**src/rtl/seq_comparator_if.sv**
```systemverilog
// seq_comparator_if: request/operand/result bundle for seq_comparator.
//   master: drives req, sign_mode, x, y; observes fin, busy and the result.
//   slave : the comparator side.
// Width must match the Width parameter of the attached seq_comparator.
interface seq_comparator_if #(
  parameter int Width = 32
);
  logic             req;
  logic             sign_mode;
  logic [Width-1:0] x;
  logic [Width-1:0] y;
  logic             fin;
  logic             busy;
  logic             bigger;
  logic             equal;
  logic             smaller;

  modport master (
    output req, sign_mode, x, y,
    input  fin, busy, bigger, equal, smaller
  );

  modport slave (
    input  req, sign_mode, x, y,
    output fin, busy, bigger, equal, smaller
  );
endinterface

```
**src/rtl/seq_comparator.sv**
```systemverilog
// seq_comparator: chunk-serial magnitude comparator on a 4-phase req/fin
// handshake. Operands are latched on the starting edge and compared MSB
// chunk first, one chunk per clock, stopping at the first differing chunk.
// Ports:
//   clk   - system clock, rising edge
//   rst_n - asynchronous active-low reset
//   bus   - seq_comparator_if.slave (req, sign_mode, x, y in;
//           fin, busy, bigger, equal, smaller out)
//
// state | meaning
// IDLE  | waiting for req=1 with armed=1
// CMP   | comparing chunk idx of latched operands
// DONE  | result valid on fin/bigger/equal/smaller until req drops
module seq_comparator #(
  parameter int Width      = 32,
  parameter int ChunkWidth = 8
) (
  input  logic           clk,
  input  logic           rst_n,
  seq_comparator_if.slave bus
);

  localparam int NChunk = (Width + ChunkWidth - 1) / ChunkWidth;
  localparam int Ext    = NChunk * ChunkWidth;
  localparam int IdxW   = (NChunk > 1) ? $clog2(NChunk) : 1;

  localparam logic [1:0] IDLE = 2'd0;
  localparam logic [1:0] CMP  = 2'd1;
  localparam logic [1:0] DONE = 2'd2;

  logic [1:0]      state_q, state_d;
  logic            armed_q, armed_d;
  logic [IdxW-1:0] idx_q,   idx_d;
  logic [Ext-1:0]  xa_q,    xa_d;
  logic [Ext-1:0]  ya_q,    ya_d;
  logic [2:0]      res_q,   res_d;
  logic            fin_q,   fin_d;
  logic            busy_q,  busy_d;

  logic [Width-1:0]      flip;
  logic [Ext-1:0]        x_sh, y_sh;
  logic [ChunkWidth-1:0] x_chunk, y_chunk;

  always_comb begin
    // Inverting the sign bit of both operands maps two's-complement order
    // onto unsigned order, so the chunk compare stays unsigned.
    flip = '0;
    flip[Width-1] = bus.sign_mode;

    x_sh    = xa_q >> (ChunkWidth * int'(idx_q));
    y_sh    = ya_q >> (ChunkWidth * int'(idx_q));
    x_chunk = x_sh[ChunkWidth-1:0];
    y_chunk = y_sh[ChunkWidth-1:0];

    state_d = state_q;
    armed_d = armed_q;
    idx_d   = idx_q;
    xa_d    = xa_q;
    ya_d    = ya_q;
    res_d   = res_q;

    if (!bus.req) armed_d = 1'b1;

    case (state_q)
      IDLE: begin
        if (bus.req && armed_q) begin
          xa_d    = Ext'(bus.x ^ flip);
          ya_d    = Ext'(bus.y ^ flip);
          idx_d   = IdxW'(NChunk - 1);
          armed_d = 1'b0;
          state_d = CMP;
        end
      end
      CMP: begin
        if (x_chunk > y_chunk) begin
          res_d   = 3'b100;
          state_d = DONE;
        end else if (x_chunk < y_chunk) begin
          res_d   = 3'b001;
          state_d = DONE;
        end else if (idx_q == '0) begin
          res_d   = 3'b010;
          state_d = DONE;
        end else begin
          idx_d = idx_q - 1'b1;
        end
      end
      DONE: begin
        if (!bus.req) begin
          res_d   = 3'b000;
          state_d = IDLE;
        end
      end
      default: begin
        res_d   = 3'b000;
        state_d = IDLE;
      end
    endcase

    // fin/busy come straight from flops so they cannot glitch on state decode.
    fin_d  = (state_d == DONE);
    busy_d = (state_d != IDLE);
  end

  always_ff @(posedge clk or negedge rst_n) begin
    if (!rst_n) begin
      state_q <= IDLE;
      armed_q <= 1'b0;
      idx_q   <= '0;
      xa_q    <= '0;
      ya_q    <= '0;
      res_q   <= 3'b000;
      fin_q   <= 1'b0;
      busy_q  <= 1'b0;
    end else begin
      state_q <= state_d;
      armed_q <= armed_d;
      idx_q   <= idx_d;
      xa_q    <= xa_d;
      ya_q    <= ya_d;
      res_q   <= res_d;
      fin_q   <= fin_d;
      busy_q  <= busy_d;
    end
  end

  assign bus.fin     = fin_q;
  assign bus.busy    = busy_q;
  assign bus.bigger  = res_q[2];
  assign bus.equal   = res_q[1];
  assign bus.smaller = res_q[0];

endmodule

```
**src/flat_wrapper.sv**
```systemverilog
// flat-port wrapper written by rule: the top's interface ports become plain ports
module seq_comparator_flat 
#(
  parameter int Width      = 32,
  parameter int ChunkWidth = 8
)
  (clk, rst_n, bus_req, bus_sign_mode, bus_x, bus_y, bus_fin, bus_busy, bus_bigger, bus_equal, bus_smaller);
  seq_comparator_if #(.Width(Width)) bus_i ();
  input  logic clk;
  input  logic rst_n;
  input wire logic [$bits(bus_i.req)-1:0] bus_req;
  input wire logic [$bits(bus_i.sign_mode)-1:0] bus_sign_mode;
  input wire logic [$bits(bus_i.x)-1:0] bus_x;
  input wire logic [$bits(bus_i.y)-1:0] bus_y;
  output wire logic [$bits(bus_i.fin)-1:0] bus_fin;
  output wire logic [$bits(bus_i.busy)-1:0] bus_busy;
  output wire logic [$bits(bus_i.bigger)-1:0] bus_bigger;
  output wire logic [$bits(bus_i.equal)-1:0] bus_equal;
  output wire logic [$bits(bus_i.smaller)-1:0] bus_smaller;
  assign bus_i.req = bus_req;
  assign bus_i.sign_mode = bus_sign_mode;
  assign bus_i.x = bus_x;
  assign bus_i.y = bus_y;
  assign bus_fin = bus_i.fin;
  assign bus_busy = bus_i.busy;
  assign bus_bigger = bus_i.bigger;
  assign bus_equal = bus_i.equal;
  assign bus_smaller = bus_i.smaller;
  seq_comparator #(.Width(Width), .ChunkWidth(ChunkWidth)) u_core (.clk(clk), .rst_n(rst_n), .bus(bus_i));
endmodule
```
**config.mk**
```make
export PLATFORM = ihp-sg13g2
export DESIGN_NAME = seq_comparator_flat
export DESIGN_NICKNAME = d
export VERILOG_FILES = /design/src/rtl/seq_comparator_if.sv /design/src/rtl/seq_comparator.sv /design/src/flat_wrapper.sv
export SDC_FILE = /design/constraint.sdc
export NUM_CORES = 1
export LEC_CHECK = 0
export ABC_CLOCK_PERIOD_IN_PS = 3900
export BUFFER_PORTS_ARGS = -buffer_cell sg13g2_buf_2
export CELL_PAD_IN_SITES_DETAIL_PLACEMENT = 0
export CELL_PAD_IN_SITES_GLOBAL_PLACEMENT = 1
export CORE_ASPECT_RATIO = 0.75
export CORE_MARGIN = 20
export CORE_UTILIZATION = 25
export CTS_BUF_LIST = sg13g2_buf_8
export CTS_CLUSTER_DIAMETER = 60
export DETAILED_ROUTE_END_ITERATION = 8
export PLACE_DENSITY = 0.51
export REMOVE_ABC_BUFFERS = 1
export SLEW_MARGIN = 20
export SYNTH_ARGS = -nofsm -noshare
export SYNTH_HDL_FRONTEND = slang
export SYNTH_SLANG_ARGS = --single-unit
export TNS_END_PERCENT = 50
```
**constraint.sdc**
```tcl
create_clock -name clk -period 3.9 [get_ports clk]
set_input_delay 0.39 -clock clk [delete_from_list [all_inputs] [get_ports clk]]
set_output_delay 0.39 -clock clk [all_outputs]
set_load 0.01 [all_outputs]
```
==> impl_metrics.env, run 1 <==
export IMPL_clk_latency_ns=0.23
export IMPL_ioPinCount=73
export IMPL_taps=0
export IMPL_antennaDiodeCount=0
export IMPL_hold_class="reg -> reg"
export IMPL_grt_setup_unrepaired="false"
export IMPL_yosysWarnings=1
export IMPL_routed_via_density=6.23
export IMPL_seqPwrFrac=0.582
export IMPL_numCtsBuffers=17
export IMPL_stdcell_area_um2=7260
export IMPL_clk_pin_slew_worst_paths_ns=0.03
export IMPL_syn_cell_area_um2=6170
export IMPL_holdBufCountCts=0
export IMPL_endpoint_kind="flip-flop"
export IMPL_setup_viol=0
export IMPL_fmax_mhz=490
export IMPL_drt_iter0_markers=40
export IMPL_path_class="reg -> reg"
export IMPL_netlist_instances=231
export IMPL_row_count=35
export IMPL_placed_area_um2=6820
export IMPL_dr_wl_metal3_um=6460
export IMPL_hold_viol=0
export IMPL_synth_top_area_share=0.579
export IMPL_power_uw=2780
export IMPL_top_layer="Metal4"
export IMPL_drive_gt1_frac=0.268
export IMPL_antenna_found_initial=0
export IMPL_clkPwrFrac=0.192
export IMPL_grt_pass1_vias=2582
export IMPL_slew_viol_final=0
export IMPL_synth_area_top_cells="dfrbpq_1, mux2_1, mux4_1"
export IMPL_worstReg2RegStart="u_core.idx_q[0]"
export IMPL_design_core_area_um2=23900
export IMPL_instances_no_fill=339
export IMPL_pwr_share_comb=0.226
export IMPL_powerDensity_nw_per_um2=382
export IMPL_worstPathMaxFanout=8
export IMPL_portBuffers=72
export IMPL_routabilityCongestion=0.511
export IMPL_overflow=0
export IMPL_fin_setup_tns_ns=0
export IMPL_num_vias=2111
export IMPL_dr_pass1_iters=4
export IMPL_ctsResizeCount=0
export IMPL_grt_usage=0.0446
export IMPL_cts_max_level=4
export IMPL_dieArea_um2=39000
export IMPL_leakage_uw=1.08
export IMPL_syn_avg_cell_area_um2=26.7
export IMPL_ys_seq_area_frac=0.579
export IMPL_dp_cells=315
export IMPL_crit_required_ns=4.01
export IMPL_ys_ff_latch=73
export IMPL_grt_pass1_wl_um=18700
export IMPL_wirelength_um=12300
export IMPL_critPathLaunchType="flip-flop"
export IMPL_cap_violations=0
export IMPL_worst_pin_slew_ns=0.437
export IMPL_cts_tree="done"
export IMPL_dieWidth_um=221
export IMPL_synth_ff_type="dfrbpq_1"
export IMPL_fillers=1575
export IMPL_drcViolationCount=0
export IMPL_arrival_ns=2.15
export IMPL_drv_fanout=1
export IMPL_p_sw_uw=573
export IMPL_clockRootBuffer="buf_8"
export IMPL_fp_dieH_um=176
export IMPL_fin_skew_ns=0.00341
export IMPL_ant_nets=0
export IMPL_ir_drop_mv=2.88
export IMPL_yosysTopAreaCell="dfrbpq_1"
export IMPL_switching_share=0.206
export IMPL_drt_wirelength_per_cell_um=36.4
export IMPL_dp_hpwl_um=9630
export IMPL_cts_setup_buffers=0
export IMPL_initial_core_util=0.258
export IMPL_metal4_length_um=164
export IMPL_ys_types=23
export IMPL_maxSlewHeadroom=0.826
export IMPL_period_needed_ns=2.04
export IMPL_grt_max_degree=17
export IMPL_hp_start="u_core.res_q[1]"
export IMPL_violations="fanout limit"
export IMPL_post_route_period_util=0.524
export IMPL_cts_sinks=73
export IMPL_nNetsFinal=402
export IMPL_critPathLaunch="u_core.idx_q[0]"
export IMPL_p_int_uw=2200
export IMPL_cts_buffer_depth=2
export IMPL_wl_metal2_um=5720
export IMPL_synthToLayoutAreaGrowth_pct=17.6
export IMPL_status="finished, violations left"
==> synth_stat cells (2+ instances only) <==
cell / instances
a221oi_1: 2
dfrbpq_1: 73
nor2b_1: 6
a21oi_1: 4
buf_1: 8
a21o_1: 2
nand2_1: 8
nor2_1: 5
mux4_1: 16
o21ai_1: 13
mux2_1: 63
buf_16: 2
xor2_1: 8
nand2b_1: 4
buf_4: 2
nor4_2: 2
xnor2_1: 2
inv_1: 6
==> final timing paths <==
check | endpoint | slack, ns | cells past startpoint
worst max register to register | u_core.idx_q[0] | 1.86 | 7
worst min register to register | u_core.res_q[1] | 0.29 | 2
worst max-delay path | u_core.idx_q[0] | 1.86 | 7
min in group asynchronous | u_core.xa_q[21] | 0.37 | 1
max in group asynchronous | u_core.res_q[1] | 2.77 | 4
worst min-delay path | u_core.res_q[1] | 0.29 | 2
==> cells in the final DEF, fill, tap and decap left out, drive strengths merged <==
cell type  count
nor2           5
o21ai         13
inv           13
nand2b         4
nand2          8
nor2b          6
mux4          16
nor4           2
buf          113
nor3           1
mux2          63
a221oi         2
xnor2          2
nand3          1
a21oi          4
a21o           2
nand3b         1
dfrbpq        73
and2           1
a22oi          1
xor2           8
==> logic make-up (layout without fill, tap and decap cells) <==
kind of cell | count (synthesis) | count (layout) | share of synthesized area
xor gates and xnor gates | 10 | 10 | 0.0235
buffers and inverters | 18 | 126 | 0.0341
AOI/OAI and AO/OA | 22 | 22 | 0.0356
DFF | 73 | 73 | 0.579
and+or+nand+nor | 29 | 29 | 0.0435
muxes | 79 | 79 | 0.284
==> registers in the layout, summed over array words and instances (netlist names) <==
name / count
u_core.armed_q: 1
u_core.bus.busy: 1
u_core.bus.fin: 1
u_core.idx_q: 2
u_core.res_q: 3
u_core.state_q: 1
u_core.xa_q: 32
u_core.ya_q: 32
==> critical path, stage by stage (launching register included) <==
cell      delay (ns)
dfrbpq_1        0.23
buf_1           0.38
mux4_1          0.39
xor2_1          0.14
nor4_2          0.25
nand3_1         0.26
o21ai_1         0.15
mux2_1          0.12
==> cell type report <==
cell class | count | area, um^2 | share of cell area
Multi-Input combinational cell | 140 | 2390 | 0.329
Sequential cell | 73 | 3580 | 0.493
Clock inverter | 7 | 38.1 | 0.00525
Timing Repair Buffer | 96 | 827 | 0.114
Inverter | 6 | 32.7 | 0.00450
Clock buffer | 17 | 401 | 0.0552
==> power groups by stage <==
| stage | sequential (uW) | combinational, uW | clock, uW |
|---|---|---|---|
| floorplan | 1580 | 554 | 0 |
| global placement | 1630 | 635 | 0 |
| detailed placement | 1620 | 636 | 0 |
| CTS | 1620 | 641 | 546 |
| global route | 1650 | 693 | 576 |
| finish | 1610 | 628 | 534 |
==> metrics by stage <==
step / hold slack (ns) / utilization / setup slack (ns)
floorplan: 0.280 / - / 1.04
global placement: 0.285 / 0.285 / 1.85
detailed placement: 0.281 / 0.285 / 1.78
CTS: 0.288 / 0.303 / 1.76
global route: 0.296 / 0.303 / 1.68
finish: 0.289 / 0.303 / 1.86
==> layer usage <==
layer	global-route usage	up-vias
Metal5	0	-
Metal4	0	0
Metal3	0.0864	22
Metal2	0.0922	955
Metal1	-	1134
Note: power is estimated with default switching activity, not from simulation.
==> run 2, diff against run 1 <==
--- a/config.mk
+++ b/config.mk
@@ -5,7 +5,8 @@
 export SDC_FILE = /design/constraint.sdc
 export NUM_CORES = 1
 export LEC_CHECK = 0
-export ABC_CLOCK_PERIOD_IN_PS = 3900
+export ABC_AREA = 1
+export ABC_CLOCK_PERIOD_IN_PS = 2100
 export BUFFER_PORTS_ARGS = -buffer_cell sg13g2_buf_2
 export CELL_PAD_IN_SITES_DETAIL_PLACEMENT = 0
 export CELL_PAD_IN_SITES_GLOBAL_PLACEMENT = 1
@@ -15,7 +16,7 @@
 export CTS_BUF_LIST = sg13g2_buf_8
 export CTS_CLUSTER_DIAMETER = 60
 export DETAILED_ROUTE_END_ITERATION = 8
-export PLACE_DENSITY = 0.51
+export PLACE_DENSITY = 0.52
 export REMOVE_ABC_BUFFERS = 1
 export SLEW_MARGIN = 20
 export SYNTH_ARGS = -nofsm -noshare
==> constraint.sdc (replaced) <==
create_clock -name clk -period 2.1 [get_ports clk]
set_input_delay 0.21 -clock clk [delete_from_list [all_inputs] [get_ports clk]]
set_output_delay 0.21 -clock clk [all_outputs]
set_load 0.01 [all_outputs]
==> run 2 against run 1 <==
  * The run still ends with fanout limit unresolved
  * Maximum frequency rose by 21%
  * Final area increased by 12%
  * Non-clock buffer count increased by 17
  * Die area increased by 12%
  * Critical endpoint unchanged
  * Highest routed layer unchanged
==> impl_metrics.env, run 2 <==
export IMPL_utilization=0.290
export IMPL_violations="fanout limit"
export IMPL_wl_metal2_um=6830
export IMPL_synth_area_top_cells="dfrbpq_1, mux2_1, nand2_1"
export IMPL_drt_iter0_markers=66
export IMPL_antennaDiodeCount=0
export IMPL_numCtsBuffers=17
export IMPL_dp_cells=492
export IMPL_taps=0
export IMPL_crit_top_cell="nand2_1"
export IMPL_maxSlewHeadroom=0.866
export IMPL_synthToLayoutAreaGrowth_pct=13.6
export IMPL_worst_pin_slew_ns=0.337
export IMPL_row_count=38
export IMPL_rr_worst_depth=14
export IMPL_netlist_instances=397
export IMPL_dr_pass1_iters=4
export IMPL_powerDensity_nw_per_um2=756
export IMPL_drt_wirelength_per_cell_um=26.8
export IMPL_worstPathMaxFanout=7
export IMPL_final_cell_mix="nand2_1, buf_2, dfrbpq_1"
export IMPL_slew_viol_final=0
export IMPL_ys_types=22
export IMPL_dp_hpwl_um=11200
export IMPL_critPathLaunchType="flip-flop"
export IMPL_fmax_mhz=591
export IMPL_grt_pass1_vias=3313
export IMPL_yosysMostFrequentCell="nand2_1"
export IMPL_wirelength_um=13800
export IMPL_worstHoldEndpoint="u_core.armed_q"
export IMPL_slowest_stage="dfrbpq_1"
export IMPL_cpLargestDelayFamily="simple AND/OR/NAND/NOR gates"
export IMPL_cts_tree="done"
export IMPL_setup_viol=0
export IMPL_slowest_delay_ns=0.29
export IMPL_drive_gt1_frac=0.250
export IMPL_hold_path_depth=2
export IMPL_arrival_ns=1.80
export IMPL_path_cells="buf_1, buf_1, a21oi_1, nand2_1, nand2_1, inv_1, nor2_1, nor2_2, nand2_1, nor2_2, nand3_1, nand2_2, nand2_1, nand2_1"
export IMPL_fillers=1899
export IMPL_ir_drop_mv=32.1
export IMPL_syn_cell_area_um2=7150
export IMPL_routabilityCongestion=0.507
export IMPL_power_uw=6140
export IMPL_place_ws_ns=0.392
export IMPL_yosysWarnings=1
export IMPL_stdcell_area_um2=8120
export IMPL_hold_class="in -> reg"
export IMPL_layout_commonest_cell="nand2_1"
export IMPL_setup_ws_ns=0.409
export IMPL_fp_dieH_um=186
export IMPL_grt_max_degree=17
export IMPL_routed_via_density=5.50
export IMPL_drv_fanout=1
export IMPL_initial_core_util=0.255
export IMPL_instances_no_fill=516
export IMPL_hp_start="bus_req"
export IMPL_dieWidth_um=235
export IMPL_grt_setup_unrepaired="false"
export IMPL_synth_top_area_share=0.501
export IMPL_cts_setup_buffers=0
export IMPL_antenna_found_initial=0
export IMPL_ys_ff_latch=73
export IMPL_clk_latency_ns=0.23
export IMPL_rr_endpoint="u_core.idx_q[0]"
export IMPL_cts_sinks=73
export IMPL_placed_area_um2=7680
export IMPL_synth_common_cells="nand2_1, dfrbpq_1, mux2_1"
export IMPL_drcViolationCount=0
export IMPL_portBuffers=72
export IMPL_nNetsFinal=579
export IMPL_metal4_length_um=35
export IMPL_fin_skew_ns=0.00201
export IMPL_top_regs="u_core.xa_q: 32 flops, u_core.ya_q: 32 flops, u_core.res_q: 3 flops"
export IMPL_clockRootBuffer="buf_8"
export IMPL_ys_seq_area_frac=0.501
export IMPL_path_class="reg -> reg"
export IMPL_clk_pin_slew_worst_paths_ns=0.03
export IMPL_worstReg2RegStart="u_core.idx_q[1]"
export IMPL_period_needed_ns=1.69
export IMPL_ioPinCount=73
export IMPL_top_layer="Metal4"
export IMPL_design_core_area_um2=28000
export IMPL_num_vias=2836
export IMPL_yosysTopAreaCell="dfrbpq_1"
export IMPL_ant_nets=0
export IMPL_holdBufCountCts=0
export IMPL_ctsResizeCount=0
export IMPL_grt_usage=0.0447
export IMPL_r2r_setup_slack_ns=0.41
export IMPL_cts_max_level=4
export IMPL_dr_wl_metal3_um=6960
export IMPL_cts_buffer_depth=2
export IMPL_cp_num_buf_inv=3
export IMPL_hold_viol=0
export IMPL_status="finished, violations left"
export IMPL_crit_required_ns=2.21
export IMPL_synth_ff_type="dfrbpq_1"
export IMPL_endpoint_kind="flip-flop"
export IMPL_leakage_uw=1.28
export IMPL_syn_avg_cell_area_um2=18.0
export IMPL_post_route_period_util=0.805
export IMPL_overflow=0
export IMPL_cap_violations=0
export IMPL_grt_pass1_wl_um=21600
export IMPL_dieArea_um2=43800
-- run 2: changes by cell type in the layout (fill, tap and decap cells not counted), sizes merged, moves of 8 or more --
cell / change
nor2: +31
buf: +17
nand2: +116
xor2: -8
nor2b: +9
mux4: -16
nand3: +29
inv: +14
-- run 2: logic make-up after synthesis --
family,Yosys count,synth area share
flip-flops,73,0.501
XOR/XNOR,2,0.00406
AND/OR/NAND/NOR,209,0.240
AO/OA/AOI/OAI,13,0.0180
buffers and inverters,38,0.0800
multiplexers,62,0.157
-- run 2: how the worst max path moves through the flow --
stage                          startpoint              end  slack, ns  depth (start not counted)
after global placement    u_core.idx_q[1]  u_core.idx_q[1]       0.41                         14
after detailed placement  u_core.idx_q[1]  u_core.idx_q[1]       0.39                         14
after floorplan            u_core.bus.fin  u_core.idx_q[0]      -0.94                          6
final                     u_core.idx_q[1]  u_core.idx_q[0]       0.41                         14
after CTS                 u_core.idx_q[1]  u_core.idx_q[1]       0.38                         14
after global routing      u_core.idx_q[1]  u_core.idx_q[1]       0.18                         14
-- run 2: layout make-up --
class	count	area, um^2	share of cell area
sequential	73	3580	0.441
clock inverter	7	38.1	0.00469
timing repair buffer	113	960	0.118
inverter	20	145	0.0179
multi-input combinational	286	3000	0.369
clock buffer	17	401	0.0494
-- run 2: worst register-to-register path, stage delays in order, from the launching register on --
cell and delay (ns):
dfrbpq_1 0.29, buf_1 0.18, buf_1 0.20, a21oi_1 0.07, nand2_1 0.05, nand2_1 0.08, inv_1 0.04, nor2_1 0.05
nor2_2 0.06, nand2_1 0.07, nor2_2 0.11, nand3_1 0.21, nand2_2 0.09, nand2_1 0.06, nand2_1 0.03
-- run 2: power by group --
group	total (uW)	internal (uW)	switching, uW
clock network	979	598	380
logic	2070	1010	1060
registers	3090	2800	285
total	6140	4410	1730
-- run 2: metrics by stage --
step | TNS [ns] | hold WS, ns
finish | 0 | 0.131
CTS | 0 | 0.118
global placement | 0 | 0.286
detailed placement | 0 | 0.288
floorplan | -47.78 | 0.268
global route | 0 | 0.115
-- run 2: layer usage --
metal / up-vias / global-route usage
Metal2: 1254 / 0.0966
Metal1: 1575 / -
Metal3: 7 / 0.0833
Metal5: - / 0
Metal4: 0 / 0
==> run 3, diff against run 2 <==
--- a/config.mk
+++ b/config.mk
@@ -6,7 +6,7 @@
 export NUM_CORES = 1
 export LEC_CHECK = 0
 export ABC_AREA = 1
-export ABC_CLOCK_PERIOD_IN_PS = 2100
+export ABC_CLOCK_PERIOD_IN_PS = 1660
 export BUFFER_PORTS_ARGS = -buffer_cell sg13g2_buf_2
 export CELL_PAD_IN_SITES_DETAIL_PLACEMENT = 0
 export CELL_PAD_IN_SITES_GLOBAL_PLACEMENT = 1
==> constraint.sdc (replaced) <==
create_clock -name clk -period 1.66 [get_ports clk]
set_input_delay 0.166 -clock clk [delete_from_list [all_inputs] [get_ports clk]]
set_output_delay 0.166 -clock clk [all_outputs]
set_load 0.01 [all_outputs]
==> run 3 against run 2 <==
  * The flow still finishes with violations (fanout limit)
  * Die area is the same
  * First-iteration DRC count shrank 15%
  * Hold slack lost 0.040 ns
  * Critical path depth is the same
  * Routed wire length shrank 1.0%
  * Global-route usage shrank 0.11 points
  * Core utilization grew 0.35 points
  * Sequential power grew 27%
  * Non-clock buffer count shrank 1
  * Power grew 28%
  * Highest routed layer unchanged
==> impl_metrics.env, run 3 (synthesized netlist as in run 2, its figures left out) <==
export IMPL_taps=0
export IMPL_grt_pass1_vias=3208
export IMPL_placed_area_um2=7760
export IMPL_r2r_setup_slack_ns=0.16
export IMPL_crit_required_ns=1.77
export IMPL_cts_tree="done"
export IMPL_seqPwrFrac=0.498
export IMPL_p_sw_uw=2180
export IMPL_holdBufCountCts=0
export IMPL_clockRootBuffer="buf_8"
export IMPL_maxSlewHeadroom=0.902
export IMPL_dr_wl_metal3_um=6900
export IMPL_drive_gt1_frac=0.274
export IMPL_ant_nets=0
export IMPL_hp_start="bus_req"
export IMPL_arrival_ns=1.61
export IMPL_clk_pin_slew_worst_paths_ns=0.03
export IMPL_cts_buffer_depth=2
export IMPL_drt_iter0_markers=56
export IMPL_cts_sinks=73
export IMPL_dieArea_um2=43800
export IMPL_fp_dieH_um=186
export IMPL_dr_pass1_iters=4
export IMPL_clkPwrFrac=0.159
export IMPL_endpoint_kind="flip-flop"
export IMPL_nNetsFinal=578
export IMPL_ir_drop_mv=13.7
export IMPL_p_int_uw=5680
export IMPL_status="finished, violations left"
export IMPL_initial_core_util=0.255
export IMPL_overflow=0
export IMPL_drcViolationCount=0
export IMPL_routed_via_density=5.41
export IMPL_antennaDiodeCount=0
export IMPL_dp_hpwl_um=11000
export IMPL_grt_usage=0.0435
export IMPL_path_class="reg -> reg"
export IMPL_fin_skew_ns=0.00391
export IMPL_clk_latency_ns=0.23
export IMPL_row_count=38
export IMPL_hold_viol=0
export IMPL_fmax_mhz=669
export IMPL_wl_metal2_um=6730
export IMPL_wirelength_um=13700
export IMPL_worst_pin_slew_ns=0.245
export IMPL_powerDensity_nw_per_um2=956
export IMPL_slew_viol_final=0
export IMPL_switching_share=0.277
export IMPL_drt_wirelength_per_cell_um=26.5
export IMPL_post_route_period_util=0.901
export IMPL_metal4_length_um=45
export IMPL_dieWidth_um=235
export IMPL_design_core_area_um2=28000
export IMPL_portBuffers=72
export IMPL_violations="fanout limit"
export IMPL_grt_pass1_wl_um=21100
export IMPL_numCtsBuffers=17
export IMPL_pwr_share_comb=0.343
export IMPL_worstPathMaxFanout=8
export IMPL_routabilityCongestion=0.510
export IMPL_stdcell_area_um2=8220
export IMPL_final_cell_mix="nand2_1, buf_2, dfrbpq_1"
export IMPL_rr_endpoint="u_core.res_q[1]"
export IMPL_power_uw=7860
export IMPL_antenna_found_initial=0
export IMPL_grt_max_degree=17
export IMPL_worstReg2RegStart="u_core.idx_q[1]"
export IMPL_critPathLaunchType="flip-flop"
export IMPL_synthToLayoutAreaGrowth_pct=15.0
export IMPL_cts_max_level=4
export IMPL_top_regs="u_core.xa_q: 32 flops, u_core.ya_q: 32 flops, u_core.res_q: 3 flops"
export IMPL_hold_path_depth=2
export IMPL_num_vias=2787
export IMPL_whs_ns=0.0908
export IMPL_layout_commonest_cell="nand2_1"
export IMPL_drv_fanout=1
export IMPL_cap_violations=0
export IMPL_leakage_uw=1.28
export IMPL_setup_viol=0
export IMPL_ioPinCount=73
export IMPL_hold_class="in -> reg"
export IMPL_worstHoldEndpoint="u_core.armed_q"
export IMPL_rr_worst_depth=14
export IMPL_period_needed_ns=1.50
[run 3: through the flow]
step	util	setup WS, ns	std cells	TNS (ns)
finish	0.293	0.165	515	0
global route	0.293	-0.0107	515	-0.0153
CTS	0.293	0.0725	514	0
detailed placement	0.277	0.0962	490	0
global placement	0.277	0.144	490	0
floorplan	-	-1.38	379	-77.70
[run 3: area by class of cell]
cell class | count | area, um^2
clock inverter | 7 | 38.1
sequential | 73 | 3580
fill | 1885 | 19800
inverter | 20 | 145
clock buffer | 17 | 401
multi-input combinational | 286 | 3000
timing repair buffer | 112 | 1060
[run 3: routing by layer]
| metal | GRT usage | share of wire |
|---|---|---|
| Metal2 | 0.0944 | 0.49 |
| Metal3 | 0.0810 | 0.50 |
| Metal4 | 0 | 0.0033 |
| Metal5 | 0 | 0 |
[run 3: worst max path at each step]
stage                          from              end  cells past startpoint
floorplan            u_core.bus.fin  u_core.idx_q[0]                      6
global placement    u_core.idx_q[0]  u_core.res_q[0]                     14
detailed placement  u_core.idx_q[0]  u_core.res_q[1]                     14
CTS                 u_core.idx_q[0]  u_core.res_q[1]                     14
global route        u_core.idx_q[1]  u_core.res_q[1]                     14
finish              u_core.idx_q[1]  u_core.res_q[1]                     14
[run 3: what timing repair did]
| item | in CTS | in global routing |
|---|---|---|
| endpoints found under the setup margin | 0 | 6 |
| setup buffers | 0 | 1 |
| resized for setup | 0 | 2 |
[run 3: critical path, cell delays in order (launching register included)]
cell      delay (ns)
dfrbpq_1        0.33
inv_4           0.07
buf_1           0.13
nor2_1          0.08
nand2b_1        0.09
nand2_1         0.05
nor2_1          0.04
nor2_2          0.05
nand2_1         0.06
nor2_2          0.10
nand3_1         0.12
buf_4           0.11
nand2_2         0.04
nand2_1         0.05
nand2_1         0.04
[run 3: power by group through the flow]
stage / sequential (uW) / clock, uW / combinational [uW]
floorplan: 3870 / 0 / 2120
CTS: 3950 / 1290 / 2740
detailed placement: 3960 / 0 / 2730
global route: 4010 / 1350 / 3060
global placement: 3960 / 0 / 2740
finish: 3910 / 1250 / 2690
